===== src/rtl/gshare_pkg.sv =====
// Shared types and helpers for the gshare branch predictor.
package gshare_pkg;

  // Predictor lifecycle: table sweep after reset, then normal operation.
  typedef enum logic {
    ST_INIT = 1'b0,
    ST_RUN  = 1'b1
  } state_t;

  // Saturating up/down step for a counter of 'width' bits (1..32).
  // Values are carried in 32 bits; callers truncate to their own width.
  function automatic logic [31:0] sat_step(input logic [31:0] val,
                                           input logic        up,
                                           input int unsigned width);
    logic [31:0] max_v;
    logic [31:0] res;
    max_v = 32'hFFFF_FFFF >> (32 - width);
    res   = val;
    if (up) begin
      if (val < max_v) res = val + 32'd1;
    end else begin
      if (val != 32'd0) res = val - 32'd1;
    end
    return res;
  endfunction

endpackage


===== src/rtl/gshare_predictor_v2_if.sv =====
// Fetch-side / resolution-side bundle for the gshare predictor.
//
// Handshake: there is no ready signal. While the predictor is in RUN every
// cycle with predict_valid or train_valid high is consumed on the next
// rising edge; while init_busy is high both valids are ignored entirely.
// predict_taken/predict_history are combinational from predict_pc and the
// current global history, valid in the same cycle as the request.
interface gshare_predictor_v2_if #(
  parameter int PC_W   = 7,
  parameter int HIST_W = 7,
  parameter int STAT_W = 16
) ();

  logic                  predict_valid;
  logic [PC_W-1:0]       predict_pc;
  logic                  predict_taken;
  logic [HIST_W-1:0]     predict_history;

  logic                  train_valid;
  logic [PC_W-1:0]       train_pc;
  logic                  train_taken;
  logic                  train_mispredicted;
  logic [HIST_W-1:0]     train_history;

  logic                  init_busy;
  logic [STAT_W-1:0]     stat_predicts;
  logic [STAT_W-1:0]     stat_mispredicts;

  // Debug view of the FSM state.
  gshare_pkg::state_t    state;

  // Requester side (fetch + branch resolution).
  modport master (
    output predict_valid, predict_pc,
    output train_valid, train_pc, train_taken, train_mispredicted, train_history,
    input  predict_taken, predict_history,
    input  init_busy, stat_predicts, stat_mispredicts, state
  );

  // Predictor side.
  modport slave (
    input  predict_valid, predict_pc,
    input  train_valid, train_pc, train_taken, train_mispredicted, train_history,
    output predict_taken, predict_history,
    output init_busy, stat_predicts, stat_mispredicts, state
  );

endinterface


===== src/rtl/gshare_pht.sv =====
// Pattern history table: 2^HIST_W saturating counters, one asynchronous
// read port and one synchronous write port. The write port either loads a
// value (init sweep) or steps the addressed counter up/down with saturation
// (training), so the read-modify-write for training stays inside the table.
module gshare_pht
  import gshare_pkg::*;
#(
  parameter int HIST_W = 7,
  parameter int CTR_W  = 2
) (
  input  logic              clk,
  input  logic [HIST_W-1:0] rd_addr_i,
  output logic [CTR_W-1:0]  rd_data_o,
  input  logic              we_i,
  input  logic [HIST_W-1:0] wr_addr_i,
  input  logic              wr_load_i,
  input  logic [CTR_W-1:0]  wr_data_i,
  input  logic              wr_up_i
);

  localparam int DEPTH = 1 << HIST_W;

  logic [CTR_W-1:0] mem_q [DEPTH];
  logic [CTR_W-1:0] wr_val;

  // Read is combinational; a same-cycle write is seen only after the edge.
  assign rd_data_o = mem_q[rd_addr_i];

  // Value written: load for the sweep, saturating step for training.
  always_comb begin
    wr_val = wr_data_i;
    if (!wr_load_i) begin
      wr_val = CTR_W'(sat_step(32'(mem_q[wr_addr_i]), wr_up_i, CTR_W));
    end
  end

  // Single write port; contents need no reset because the sweep rewrites them.
  always_ff @(posedge clk) begin
    if (we_i) begin
      mem_q[wr_addr_i] <= wr_val;
    end
  end

endmodule


===== src/rtl/gshare_predictor_v2.sv =====
// gshare branch direction predictor: PHT indexed by PC XOR global history,
// speculative history update on predict, history repair on mispredict,
// post-reset table sweep and saturating statistics. HIST_W must be >= 2
// and PC_W >= HIST_W.
module gshare_predictor_v2
  import gshare_pkg::*;
#(
  parameter int PC_W     = 7,
  parameter int HIST_W   = 7,
  parameter int CTR_W    = 2,
  parameter int INIT_CTR = 1,
  parameter int STAT_W   = 16
) (
  input  logic                 clk,
  input  logic                 rst_n,
  gshare_predictor_v2_if.slave bus
);

  state_t            state_q;
  logic              init_busy_q;
  logic [HIST_W-1:0] sweep_q;
  logic [HIST_W-1:0] ghr_q;
  logic [HIST_W-1:0] ghr_d;
  logic [STAT_W-1:0] stat_pred_q;
  logic [STAT_W-1:0] stat_pred_d;
  logic [STAT_W-1:0] stat_misp_q;
  logic [STAT_W-1:0] stat_misp_d;

  logic              run;
  logic              accept_pred;
  logic              accept_train;
  logic              repair;
  logic              pred_taken;
  logic [HIST_W-1:0] pred_idx;
  logic [HIST_W-1:0] train_idx;
  logic [CTR_W-1:0]  rd_ctr;

  logic              pht_we;
  logic [HIST_W-1:0] pht_waddr;
  logic              pht_load;

  assign run          = (state_q == ST_RUN);
  assign accept_pred  = run && bus.predict_valid;
  assign accept_train = run && bus.train_valid;
  assign repair       = accept_train && bus.train_mispredicted;

  assign pred_idx  = bus.predict_pc[HIST_W-1:0] ^ ghr_q;
  assign train_idx = bus.train_pc[HIST_W-1:0] ^ bus.train_history;

  // Prediction is forced to not-taken with zero history while sweeping.
  assign pred_taken = run && rd_ctr[CTR_W-1];

  // The sweep owns the write port in INIT; training owns it in RUN.
  assign pht_we    = !run || accept_train;
  assign pht_waddr = run ? train_idx : sweep_q;
  assign pht_load  = !run;

  gshare_pht #(
    .HIST_W (HIST_W),
    .CTR_W  (CTR_W)
  ) u_pht (
    .clk       (clk),
    .rd_addr_i (pred_idx),
    .rd_data_o (rd_ctr),
    .we_i      (pht_we),
    .wr_addr_i (pht_waddr),
    .wr_load_i (pht_load),
    .wr_data_i (CTR_W'(INIT_CTR)),
    .wr_up_i   (bus.train_taken)
  );

  // FSM: sweep one PHT entry per cycle from address 0, then run forever.
  always_ff @(posedge clk) begin
    if (!rst_n) begin
      state_q     <= ST_INIT;
      init_busy_q <= 1'b1;
      sweep_q     <= '0;
    end else begin
      case (state_q)
        ST_INIT: begin
          sweep_q <= sweep_q + 1'b1;
          if (&sweep_q) begin
            state_q     <= ST_RUN;
            init_busy_q <= 1'b0;
          end
        end
        ST_RUN: begin
          state_q     <= ST_RUN;
          init_busy_q <= 1'b0;
        end
        default: begin
          state_q     <= ST_INIT;
          init_busy_q <= 1'b1;
          sweep_q     <= '0;
        end
      endcase
    end
  end

  // Next GHR: a mispredict repair overrides the speculative shift.
  always_comb begin
    ghr_d = ghr_q;
    if (repair) begin
      ghr_d = {bus.train_history[HIST_W-2:0], bus.train_taken};
    end else if (accept_pred) begin
      ghr_d = {ghr_q[HIST_W-2:0], pred_taken};
    end
  end

  // Next statistics values: saturating increments on accepted events.
  always_comb begin
    stat_pred_d = stat_pred_q;
    stat_misp_d = stat_misp_q;
    if (accept_pred) begin
      stat_pred_d = STAT_W'(sat_step(32'(stat_pred_q), 1'b1, STAT_W));
    end
    if (repair) begin
      stat_misp_d = STAT_W'(sat_step(32'(stat_misp_q), 1'b1, STAT_W));
    end
  end

  // History and statistics registers.
  always_ff @(posedge clk) begin
    if (!rst_n) begin
      ghr_q       <= '0;
      stat_pred_q <= '0;
      stat_misp_q <= '0;
    end else begin
      ghr_q       <= ghr_d;
      stat_pred_q <= stat_pred_d;
      stat_misp_q <= stat_misp_d;
    end
  end

  assign bus.predict_taken    = pred_taken;
  assign bus.predict_history  = run ? ghr_q : '0;
  assign bus.init_busy        = init_busy_q;
  assign bus.stat_predicts    = stat_pred_q;
  assign bus.stat_mispredicts = stat_misp_q;
  assign bus.state            = state_q;

endmodule


===== src/flat_wrapper.sv =====
// flat-port wrapper written by rule: the top's interface ports become plain ports
module gshare_predictor_v2_flat import gshare_pkg::*;
#(
  parameter int PC_W     = 7,
  parameter int HIST_W   = 7,
  parameter int CTR_W    = 2,
  parameter int INIT_CTR = 1,
  parameter int STAT_W   = 16
)
  (clk, rst_n, bus_predict_valid, bus_predict_pc, bus_train_valid, bus_train_pc, bus_train_taken, bus_train_mispredicted, bus_train_history, bus_predict_taken, bus_predict_history, bus_init_busy, bus_stat_predicts, bus_stat_mispredicts, bus_state);
  gshare_predictor_v2_if #(.PC_W(PC_W), .HIST_W(HIST_W), .STAT_W(STAT_W)) bus_i ();
  input  logic clk;
  input  logic rst_n;
  input wire logic [$bits(bus_i.predict_valid)-1:0] bus_predict_valid;
  input wire logic [$bits(bus_i.predict_pc)-1:0] bus_predict_pc;
  input wire logic [$bits(bus_i.train_valid)-1:0] bus_train_valid;
  input wire logic [$bits(bus_i.train_pc)-1:0] bus_train_pc;
  input wire logic [$bits(bus_i.train_taken)-1:0] bus_train_taken;
  input wire logic [$bits(bus_i.train_mispredicted)-1:0] bus_train_mispredicted;
  input wire logic [$bits(bus_i.train_history)-1:0] bus_train_history;
  output wire logic [$bits(bus_i.predict_taken)-1:0] bus_predict_taken;
  output wire logic [$bits(bus_i.predict_history)-1:0] bus_predict_history;
  output wire logic [$bits(bus_i.init_busy)-1:0] bus_init_busy;
  output wire logic [$bits(bus_i.stat_predicts)-1:0] bus_stat_predicts;
  output wire logic [$bits(bus_i.stat_mispredicts)-1:0] bus_stat_mispredicts;
  output wire logic [$bits(bus_i.state)-1:0] bus_state;
  assign bus_i.predict_valid = bus_predict_valid;
  assign bus_i.predict_pc = bus_predict_pc;
  assign bus_i.train_valid = bus_train_valid;
  assign bus_i.train_pc = bus_train_pc;
  assign bus_i.train_taken = bus_train_taken;
  assign bus_i.train_mispredicted = bus_train_mispredicted;
  assign bus_i.train_history = bus_train_history;
  assign bus_predict_taken = bus_i.predict_taken;
  assign bus_predict_history = bus_i.predict_history;
  assign bus_init_busy = bus_i.init_busy;
  assign bus_stat_predicts = bus_i.stat_predicts;
  assign bus_stat_mispredicts = bus_i.stat_mispredicts;
  assign bus_state = bus_i.state;
  gshare_predictor_v2 #(.PC_W(PC_W), .HIST_W(HIST_W), .CTR_W(CTR_W), .INIT_CTR(INIT_CTR), .STAT_W(STAT_W)) u_core (.clk(clk), .rst_n(rst_n), .bus(bus_i));
endmodule

===== config.mk =====
export PLATFORM = ihp-sg13g2
export DESIGN_NAME = gshare_predictor_v2_flat
export DESIGN_NICKNAME = d
export VERILOG_FILES = /design/src/rtl/gshare_pkg.sv /design/src/rtl/gshare_predictor_v2_if.sv /design/src/rtl/gshare_pht.sv /design/src/rtl/gshare_predictor_v2.sv /design/src/flat_wrapper.sv
export SDC_FILE = /design/constraint.sdc
export NUM_CORES = 1
export LEC_CHECK = 0
export BUFFER_PORTS_ARGS = -buffer_cell sg13g2_buf_1
export CORE_UTILIZATION = 39
export CTS_BUF_LIST = sg13g2_buf_4 sg13g2_buf_8
export DETAILED_ROUTE_END_ITERATION = 6
export GPL_ROUTABILITY_DRIVEN = 0
export PLACE_DENSITY = 0.61
export SLEW_MARGIN = 40
export SYNTH_ARGS = -nofsm -noshare
export SYNTH_HDL_FRONTEND = slang
export SYNTH_SLANG_ARGS = --single-unit

===== constraint.sdc =====
create_clock -name clk -period 4.6 [get_ports clk]
set_clock_uncertainty 0.1 [all_clocks]
set_input_delay 0.92 -clock clk [delete_from_list [all_inputs] [get_ports clk]]
set_output_delay 0.92 -clock clk [all_outputs]
set_load 0.005 [all_outputs]

==> results.txt, run 1 <==
Crit. End Element = flip-flop
Gate count of the mapped netlist = 1689
ANT nets after route = 0
Core ar. = 80800 sq um
Worst vdd ir = 0.00404 V
Ys Warns = 1
Slew margin rel. = 0.715
Share of layout cells above drive strength 1 = 0.0348
Port bufs = 68
Fin Setup TNS = 0 ps
Post-CTS setup buffers = 0
Drt wl/cell = 33.8 um
Peak Freq = 246 MHz
Sequential standard cell area = 14900 sq um
DP HPWL = 55200 um
Final core occ = 0.428
Fillcell total = 4872
CTS tree = done
Total grt overflow = 0
Critical path type = input pin to flip-flop
Final setup fails = 0
Initial Util = 0.393
Final Max Slew Viols = 0
Die width = 320 um
Clk root buf = buf_8
Cell variety after synth = 34
Area grow syn2layout = 8.83%
Period Utilization, post-route = 0.884
Flops & latches, synth = 304
Reg clk slew, reported paths = 30 ps
Vert. Die Dim = 320 um
Num CTS Buffers = 47
Tot GR Track Use = 0.0902
Worst R2R Start = u_core.bus.state
# IOs = 69
Clock latency on the worst-skew pair = 300 ps
Post-cts sizing count = 0
Initial DRC count = 1052
Vias in the first global route = 14100
DRC viols = 0
Status = complete, no violations
Worst hold slack = 206 ps
R2R Path End = u_core.u_pht.mem_q[33][0]
Hold Crit Class = flip-flop to flip-flop
Critical path arrival = 4140 ps
Critical Path RT = 4680 ps
First-pass iteration count of the detailed router = 5
Startpoint types = input pin
Power per Cell Area = 161 nW/um^2
First-pass GRT wire length = 107000 um
Hold Vio Cnt, Final = 0
Top-area cell type share of the netlist area = 0.469
Placement Rows = 75
WL final = 71800 um
DR vias = 13900
PnR Total Power = 0.00555 W
Fin crit period = 4060 ps
Multi-input gate area = 13500 sq um
Vias per inst = 6.54
Mean post-synth cell area = 18.8 sq um
Reg2reg setup slack = 920 ps
Die area = 103000 sq um
Final Net Count = 2155
Most frequent cells in the layout = dfrbpq_1, tiehi, buf_1
Well Taps = 0
R2R depth = 16
CP Launch Point = bus_train_history[2]
CTS Buffer Depth = 3
Post-Syn Area = 31800 sq um
Largest net degree at the start of global routing = 9
TritonCTS Sinks = 304
Max-fanout violation count = 0
CP Max Fanout = 8
Worst Tran Pin Value = 714 ps
Initial antenna violation count = 0
Leakage = 3040 nW
Hold-fix buffers, CTS = 0
Worst Setup EP = u_core.u_pht.mem_q[33][0]
Yosys top cell by area = dfrbpq_1
Setup repair after global routing missed its margin = no
# diodes = 0
H-Tree Depth = 3
Register area share after synthesis = 0.469
Max Cap Viol = 0
Synth top area cells = dfrbpq_1, mux2_1, mux4_1
area by class of cell:
| cell class | count | share of cell area |
|---|---|---|
| tie | 304 | 0.0638 |
| sequential | 304 | 0.431 |
| timing repair buffer | 270 | 0.0598 |
| multi-input combinational | 1068 | 0.392 |
| inverter | 133 | 0.0209 |
| clock buffer | 49 | 0.0334 |
where the power goes:
part | switching, W | internal [W] | total (W)
Combinational | 0.000259 | 0.000197 | 0.000456
Sequential | 0.0000561 | 0.00357 | 0.00363
Clock | 0.000681 | 0.000786 | 0.00147
kinds of logic (layout without fill, tap and decap cells):
family,after synthesis,in the layout,synth area share
xor+xnor,47,47,0.0215
buf+inv,316,452,0.105
flops,304,304,0.469
simple gates,386,386,0.101
other cells,1,304,0.000228
mux,234,234,0.174
compound gates,401,401,0.129
synthesized netlist by cell type:
cell / number
nand2_1: 163
xor2_1: 17
mux2_1: 169
and4_1: 8
nor2_1: 73
buf_4: 19
nor2b_1: 11
tiehi: 1
nand3b_1: 1
nor2_2: 2
nand3_1: 50
nand2b_1: 4
and3_1: 4
buf_1: 66
nor3_1: 6
a221oi_1: 24
inv_1: 133
nor4_2: 1
or3_1: 1
nand4_1: 11
dfrbpq_1: 304
buf_2: 52
buf_8: 32
a22oi_1: 161
a21o_1: 15
o21ai_1: 36
mux4_1: 65
nor4_1: 13
a21oi_2: 1
xnor2_1: 30
a21oi_1: 164
and2_1: 36
buf_16: 14
or2_1: 2
routing by layer:
metal,routed length (um),GRT usage,vias up,share of wire
Metal2,33900,0.207,6544,0.47
Metal1,-,-,6855,-
Metal3,33600,0.152,500,0.47
Metal5,267,0.000704,-,0.0037
Metal4,4070,0.00593,22,0.057
flip-flops by register name (all words and copies together), names as in the netlist:
signal	flops
u_core.bus.stat_predicts	16
u_core.ghr_q	7
u_core.bus.state	1
u_core.u_pht.mem_q	256
u_core.sweep_q	7
u_core.bus.stat_mispredicts	16
u_core.bus.init_busy	1
metrics by stage:
| step | cells | instance area [sq um] | worst slack [ps] |
|---|---|---|---|
| final | 2128 | 34600 | 535 |
| after floorplan | 1992 | 34000 | 1330 |
| after CTS | 2128 | 34600 | 603 |
| after global placement | 2079 | 33400 | 346 |
| after detailed placement | 2079 | 33400 | 313 |
| after global routing | 2128 | 34600 | 265 |
worst min-delay path by stage:
stage                                       from                      endpoint  slack, ps  depth (start not counted)
global route         u_core.bus.stat_predicts[4]   u_core.bus.stat_predicts[4]        220                          2
floorplan            u_core.bus.stat_predicts[4]   u_core.bus.stat_predicts[4]        180                          2
CTS                  u_core.bus.stat_predicts[4]   u_core.bus.stat_predicts[4]        210                          2
detailed placement   u_core.bus.stat_predicts[4]   u_core.bus.stat_predicts[4]        200                          2
global placement      u_core.u_pht.mem_q[103][1]    u_core.u_pht.mem_q[103][1]        200                          2
finish              u_core.bus.stat_predicts[15]  u_core.bus.stat_predicts[15]        210                          2
critical path: stages:
cell      delay (ps)
buf_1             70
xnor2_1          150
a21oi_1          310
buf_1            310
buf_1            260
mux2_1           230
a221oi_1         170
o21ai_1          120
a22oi_1          160
and4_1           210
nand2_1          140
a22oi_1          370
buf_4            270
buf_4            140
buf_1            160
mux2_1           140
No activity file was read; power rests on OpenSTA's default activity.
==> run 2, diff against run 1 <==
--- a/config.mk
+++ b/config.mk
@@ -6,11 +6,12 @@
 export NUM_CORES = 1
 export LEC_CHECK = 0
 export BUFFER_PORTS_ARGS = -buffer_cell sg13g2_buf_1
+export CORE_ASPECT_RATIO = 0.7
 export CORE_UTILIZATION = 39
 export CTS_BUF_LIST = sg13g2_buf_4 sg13g2_buf_8
 export DETAILED_ROUTE_END_ITERATION = 6
 export GPL_ROUTABILITY_DRIVEN = 0
-export PLACE_DENSITY = 0.61
+export PLACE_DENSITY = 0.56
 export SLEW_MARGIN = 40
 export SYNTH_ARGS = -nofsm -noshare
 export SYNTH_HDL_FRONTEND = slang
==> results.txt, run 2 (synthesis gave the netlist of run 1 again) <==
Status = complete, no violations (unchanged)
Critical path arrival = 3020 ps (was 4140 ps)
Sw frac = 0.181 (was 0.180)
Worst Tran Pin Value = 814 ps (was 714 ps)
R2R depth = 15 (was 16)
Clk root buf = buf_8 (unchanged)
Core ar. = 79900 sq um (was 80800 sq um)
Peak Freq = 248 MHz (was 246 MHz)
CP peak stage delay = 510 ps (was 370 ps)
CP max stage cell = xor2_1 (was a22oi_1)
PnR worst setup slack = 561 ps (was 535 ps)
Vert. Die Dim = 274 um (was 320 um)
Post-route insts no fill = 2134 (was 2128)
Placement Rows = 62 (was 75)
Well Taps = 0 (unchanged)
Die area = 103000 sq um (about the same)
Final setup fails = 0 (unchanged)
Number of flip-flops in the largest register = 256 (unchanged)
TritonCTS Sinks = 304 (unchanged)
Worst Min Path Start = u_core.bus.stat_predicts[4] (was u_core.bus.stat_predicts[15])
R2R Path End = u_core.u_pht.mem_q[79][1] (was u_core.u_pht.mem_q[33][0])
Initial Util = 0.398 (was 0.393)
H-Tree Depth = 3 (unchanged)
Period Utilization, post-route = 0.878 (was 0.884)
CTS Buffer Depth = 3 (unchanged)
Tot GR Track Use = 0.0904 (was 0.0902)
Fillcell total = 4789 (was 4872)
DP HPWL = 57000 um (was 55200 um)
ANT nets after route = 0 (unchanged)
Worst vdd ir = 0.00285 V (was 0.00404 V)
Num CTS Buffers = 47 (unchanged)
Setup repair after global routing missed its margin = no (unchanged)
Comb power frac = 0.084 (was 0.082)
Area grow syn2layout = 8.95% (was 8.83%)
Largest net degree at the start of global routing = 9 (unchanged)
Hold-fix buffers, CTS = 0 (unchanged)
Reg clk slew, reported paths = 30 ps (about the same)
Startpoint types = input pin (unchanged)
Post-CTS setup buffers = 0 (unchanged)
Register share of total power = 0.651 (was 0.653)
Vias in the first global route = 13900 (was 14100)
Endpoint, Worst Hold = u_core.bus.stat_predicts[4] (was u_core.bus.stat_predicts[15])
Clock latency on the worst-skew pair = 310 ps (was 300 ps)
DR vias = 13500 (was 13900)
Final Net Count = 2161 (was 2155)
Ordered list of cells on the worst path = buf_1 > xor2_1 > buf_4 > mux4_1 > mux4_1 > mux4_1 > nor2b_1 > a21oi_1 > nor2_1 > buf_1 (was buf_1 > xnor2_1 > a21oi_1 > buf_1 > buf_1 > mux2_1 > a221oi_1 > o21ai_1 > a22oi_1 > and4_1 > nand2_1 > a22oi_1 > buf_4 > buf_4 > buf_1 > mux2_1)
CP Max Fanout = 8 (unchanged)
Most common cell on crit path = mux4_1 (was buf_1)
First-pass iteration count of the detailed router = 5 (unchanged)
Share of layout cells above drive strength 1 = 0.0375 (was 0.0348)
Slew margin rel. = 0.675 (was 0.715)
Final Max Slew Viols = 0 (unchanged)
Max-fanout violation count = 0 (unchanged)
Power per Cell Area = 161 nW/um^2 (about the same)
Multi-input gate area = 13500 sq um (unchanged)
Clock share of power = 0.264 (was 0.265)
Hold Crit Class = flip-flop to flip-flop (unchanged)
Post-cts sizing count = 0 (unchanged)
Critical path type = input pin to output port (was input pin to flip-flop)
CTS tree = done (unchanged)
# IOs = 69 (unchanged)
Initial antenna violation count = 0 (unchanged)
Initial DRC count = 799 (was 1052)
Critical Path RT = 3580 ps (was 4680 ps)
Fin Setup TNS = 0 ps (unchanged)
# diodes = 0 (unchanged)
Crit. End Element = output port (was flip-flop)
First-pass GRT wire length = 107000 um (about the same)
WL final = 72800 um (was 71800 um)
Fin crit period = 4040 ps (was 4060 ps)
Dpl cell area = 33500 sq um (was 33400 sq um)
Reg2reg setup slack = 830 ps (was 920 ps)
Drt wl/cell = 34.1 um (was 33.8 um)
DRC viols = 0 (unchanged)
Leakage = 2990 nW (was 3040 nW)
Setup WS pre-CTS = 480 ps (was 313 ps)
Total grt overflow = 0 (unchanged)
Sequential standard cell area = 14900 sq um (unchanged)
Largest Register = u_core.u_pht.mem_q (unchanged)
Worst R2R Start = u_core.bus.state (unchanged)
Vias per inst = 6.32 (was 6.54)
Dpl cells = 2085 (was 2079)
Hold path cells = 2 (unchanged)
Port bufs = 68 (unchanged)
Max Cap Viol = 0 (unchanged)
Die width = 376 um (was 320 um)
Cell area after layout = 34600 sq um (about the same)
Hold Vio Cnt, Final = 0 (unchanged)
Cell Int Power = 0.00456 W (was 0.00455 W)
Net Switching = 0.00101 W (was 0.000997 W)
Most frequent cells in the layout = dfrbpq_1, tiehi, buf_1 (unchanged)
==> run 2: worst max-delay path: cells and delay by family <==
family                    cells  cell delay [ps]
xor gates and xnor gates      1              510
AOI/OAI and AO/OA             1              100
buffers and inverters         3              550
muxes                         3              800
and+or+nand+nor               2              130
==> run 2: power groups by stage <==
stage | sequential, W | combinational [W] | clock [W]
2_1_floorplan | 0.00363 | 0.000357 | 0
3_3_place_gp | 0.00366 | 0.000454 | 0
3_5_place_dp | 0.00366 | 0.000455 | 0
4_1_cts | 0.00362 | 0.000457 | 0.00149
5_1_grt | 0.00363 | 0.000502 | 0.00159
6_report | 0.00363 | 0.000468 | 0.00147
==> run 2: stage by stage <==
stage | util | hold WS, ps | total power [W]
2_1_floorplan | - | 182 | 0.00399
3_3_place_gp | 0.419 | 189 | 0.00411
3_5_place_dp | 0.419 | 193 | 0.00411
4_1_cts | 0.434 | 202 | 0.00557
5_1_grt | 0.434 | 225 | 0.00572
6_report | 0.434 | 198 | 0.00557
==> run 2: cell type report <==
cell class	count	area share
clock buffers	49	0.0334
inverters	133	0.0209
multi-input cells	1068	0.391
flip-flops and latches	304	0.430
tie cells	304	0.0637
repair buffers	276	0.0608
==> run 2: worst max-delay path by stage <==
| stage | from | to | slack (ps) | cells after the start |
|---|---|---|---|---|
| after CTS | bus_predict_pc[2] | bus_predict_taken | 550 | 10 |
| after floorplan | bus_predict_pc[2] | bus_predict_taken | 1330 | 9 |
| after detailed placement | bus_train_history[1] | u_core.u_pht.mem_q[77][1] | 480 | 13 |
| after global routing | bus_predict_pc[2] | bus_predict_taken | 470 | 10 |
| after global placement | bus_train_history[1] | u_core.u_pht.mem_q[79][1] | 520 | 13 |
| final | bus_predict_pc[2] | bus_predict_taken | 560 | 10 |
==> run 2: per-layer routing <==
metal	part of all wire	wire, um	vias up	global-route usage
Metal1	-	-	6861	-
Metal2	0.45	33100	6346	0.187
Metal3	0.53	38200	260	0.174
Metal4	0.019	1400	11	0.0000813
Metal5	0.00084	61	-	0
==> run 3, diff against run 2 <==
--- a/config.mk
+++ b/config.mk
@@ -11,8 +11,9 @@
 export CTS_BUF_LIST = sg13g2_buf_4 sg13g2_buf_8
 export DETAILED_ROUTE_END_ITERATION = 6
 export GPL_ROUTABILITY_DRIVEN = 0
-export PLACE_DENSITY = 0.56
+export PLACE_DENSITY = 0.55
 export SLEW_MARGIN = 40
 export SYNTH_ARGS = -nofsm -noshare
 export SYNTH_HDL_FRONTEND = slang
+export SYNTH_HIERARCHICAL = 1
 export SYNTH_SLANG_ARGS = --single-unit
==> results.txt, run 3 <==
Status = finished with violations (was complete, no violations)
Failing checks = slew limit
Worst vdd ir = 0.00597 V (was 0.00285 V)
Cell area after layout = 41200 sq um (was 34600 sq um)
TritonCTS Sinks = 304 (unchanged)
Slew margin rel. = -0.581 (was 0.675)
Grt peak-use layer = Metal2 (unchanged)
Fin crit period = 3980 ps (was 4040 ps)
DP HPWL = 77400 um (was 57000 um)
Mean post-synth cell area = 15.1 sq um (was 18.8 sq um)
Critical path type = input pin to output port (unchanged)
DRC viols = 0 (unchanged)
Period Utilization, post-route = 0.865 (was 0.878)
Final Net Count = 2994 (was 2161)
Final setup fails = 0 (unchanged)
Crit. End Element = output port (unchanged)
H-Tree Depth = 3 (unchanged)
WL final = 101000 um (was 72800 um)
CTS Buffer Depth = 3 (unchanged)
Largest net degree at the start of global routing = 81 (was 9)
Hold-fix buffers, CTS = 0 (unchanged)
Critical Path RT = 3580 ps (about the same)
Hold Crit Class = flip-flop to flip-flop (unchanged)
GR Metal2 Demand/Resource = 0.220 (was 0.187)
Fin Setup TNS = 0 ps (unchanged)
CP Max Fanout = 6 (was 8)
Initial DRC count = 1168 (was 799)
Tot GR Track Use = 0.106 (was 0.0904)
Startpoint types = input pin (unchanged)
Share of layout cells above drive strength 1 = 0.0334 (was 0.0375)
Worst hold slack = 214 ps (was 198 ps)
Die area = 121000 sq um (was 103000 sq um)
First-pass iteration count of the detailed router = 5 (unchanged)
Reg clk slew, reported paths = 30 ps (about the same)
Gate count of the mapped netlist = 2526 (was 1689)
Reg2reg setup slack = 910 ps (was 830 ps)
Final Max Slew Viols = 81 (was 0)
DR vias = 19800 (was 13500)
Hold Vio Cnt, Final = 0 (unchanged)
Drt wl/cell = 34.1 um (about the same)
# diodes = 0 (unchanged)
Port bufs = 68 (unchanged)
Total grt overflow = 0 (unchanged)
Vias in the first global route = 19800 (was 13900)
Number of flip-flops in the largest register = 256 (unchanged)
Ys Warns = 5 (was 1)
Core ar. = 96000 sq um (was 79900 sq um)
Metal3 Usage GRT = 0.200 (was 0.174)
Largest Register = u_core/u_pht/mem_q (was u_core.u_pht.mem_q)
Max Cap Viol = 0 (unchanged)
Placement Rows = 68 (was 62)
Setup repair after global routing missed its margin = no (unchanged)
Post-cts sizing count = 0 (unchanged)
Well Taps = 0 (unchanged)
Metal3 WL = 51900 um (was 38200 um)
Initial Util = 0.398 (about the same)
CTS tree = done (unchanged)
Critical path arrival = 2960 ps (was 3020 ps)
Dpl cell area = 40100 sq um (was 33500 sq um)
Post-CTS setup buffers = 0 (unchanged)
Clk root buf = buf_8 (unchanged)
Worst Tran Pin Value = 3960 ps (was 814 ps)
Most common cell after layout, fill and taps aside = a21oi_1
Metal4 routed WL = 3490 um (was 1400 um)
Die width = 409 um (was 376 um)
Power per Cell Area = 155 nW/um^2 (was 161 nW/um^2)
Vias per inst = 6.67 (was 6.32)
Vert. Die Dim = 297 um (was 274 um)
Area grow syn2layout = 7.95% (was 8.95%)
Clock latency on the worst-skew pair = 320 ps (was 310 ps)
Num CTS Buffers = 47 (unchanged)
Most frequent cells in the layout = a21oi_1, o21ai_1, buf_1 (was dfrbpq_1, tiehi, buf_1)
Leakage = 3560 nW (was 2990 nW)
# IOs = 69 (unchanged)
First-pass GRT wire length = 150000 um (was 107000 um)
Max-fanout violation count = 0 (unchanged)
Final core occ = 0.430 (was 0.434)
ANT nets after route = 0 (unchanged)
Initial antenna violation count = 0 (unchanged)
Metal4 Usage GRT = 0.00249 (was 0.0000813)
Peak Freq = 251 MHz (was 248 MHz)
DRT Metal2 WL = 45500 um (was 33100 um)
Post-Syn Area = 38200 sq um (was 31800 sq um)
run 3: routing by layer:
| layer | part of all wire | vias up |
|---|---|---|
| Metal4 | 0.034 | 30 |
| Metal2 | 0.45 | 9323 |
| Metal5 | 0.0040 | - |
| Metal1 | - | 9830 |
| Metal3 | 0.51 | 603 |
run 3: worst max-delay path: stages:
cell	delay, ps
buf_1	60
xor2_1	490
buf_2	300
mux4_1	270
mux4_1	240
mux2_1	200
a21oi_1	180
o21ai_1	120
and2_1	90
buf_1	80
run 3: cell type report:
class	count	area [sq um]
fillers	5981	54800
multi-input cells	1919	20000
flip-flops and latches	304	14900
repair buffers	371	2850
tie cells	308	2240
clock buffers	49	1160
inverters	16	90.7
run 3: power breakdown:
| group | internal [W] | switching, W |
|---|---|---|
| clock network | 0.000787 | 0.000745 |
| logic | 0.000328 | 0.000735 |
| registers | 0.00371 | 0.0000611 |
run 3: worst paths after layout:
path | startpoint | endpoint | cells after the start
setup / recovery | bus_predict_pc[0] | bus_predict_taken | 10
hold / removal | u_core/u_pht/mem_q[59][0] | u_core/u_pht/mem_q[59][0] | 2
hold reg to reg | u_core/u_pht/mem_q[59][0] | u_core/u_pht/mem_q[59][0] | 2
setup reg to reg | u_core/bus.state | u_core/u_pht/mem_q[16][1] | 15
run 3: per-stage QoR:
step	setup WS (ps)	total power (W)	instances
after detailed placement	488	0.00483	2918
after floorplan	1370	0.00461	2831
after global placement	568	0.00482	2918
after CTS	588	0.00634	2967
final	619	0.00637	2967
after global routing	471	0.00657	2967
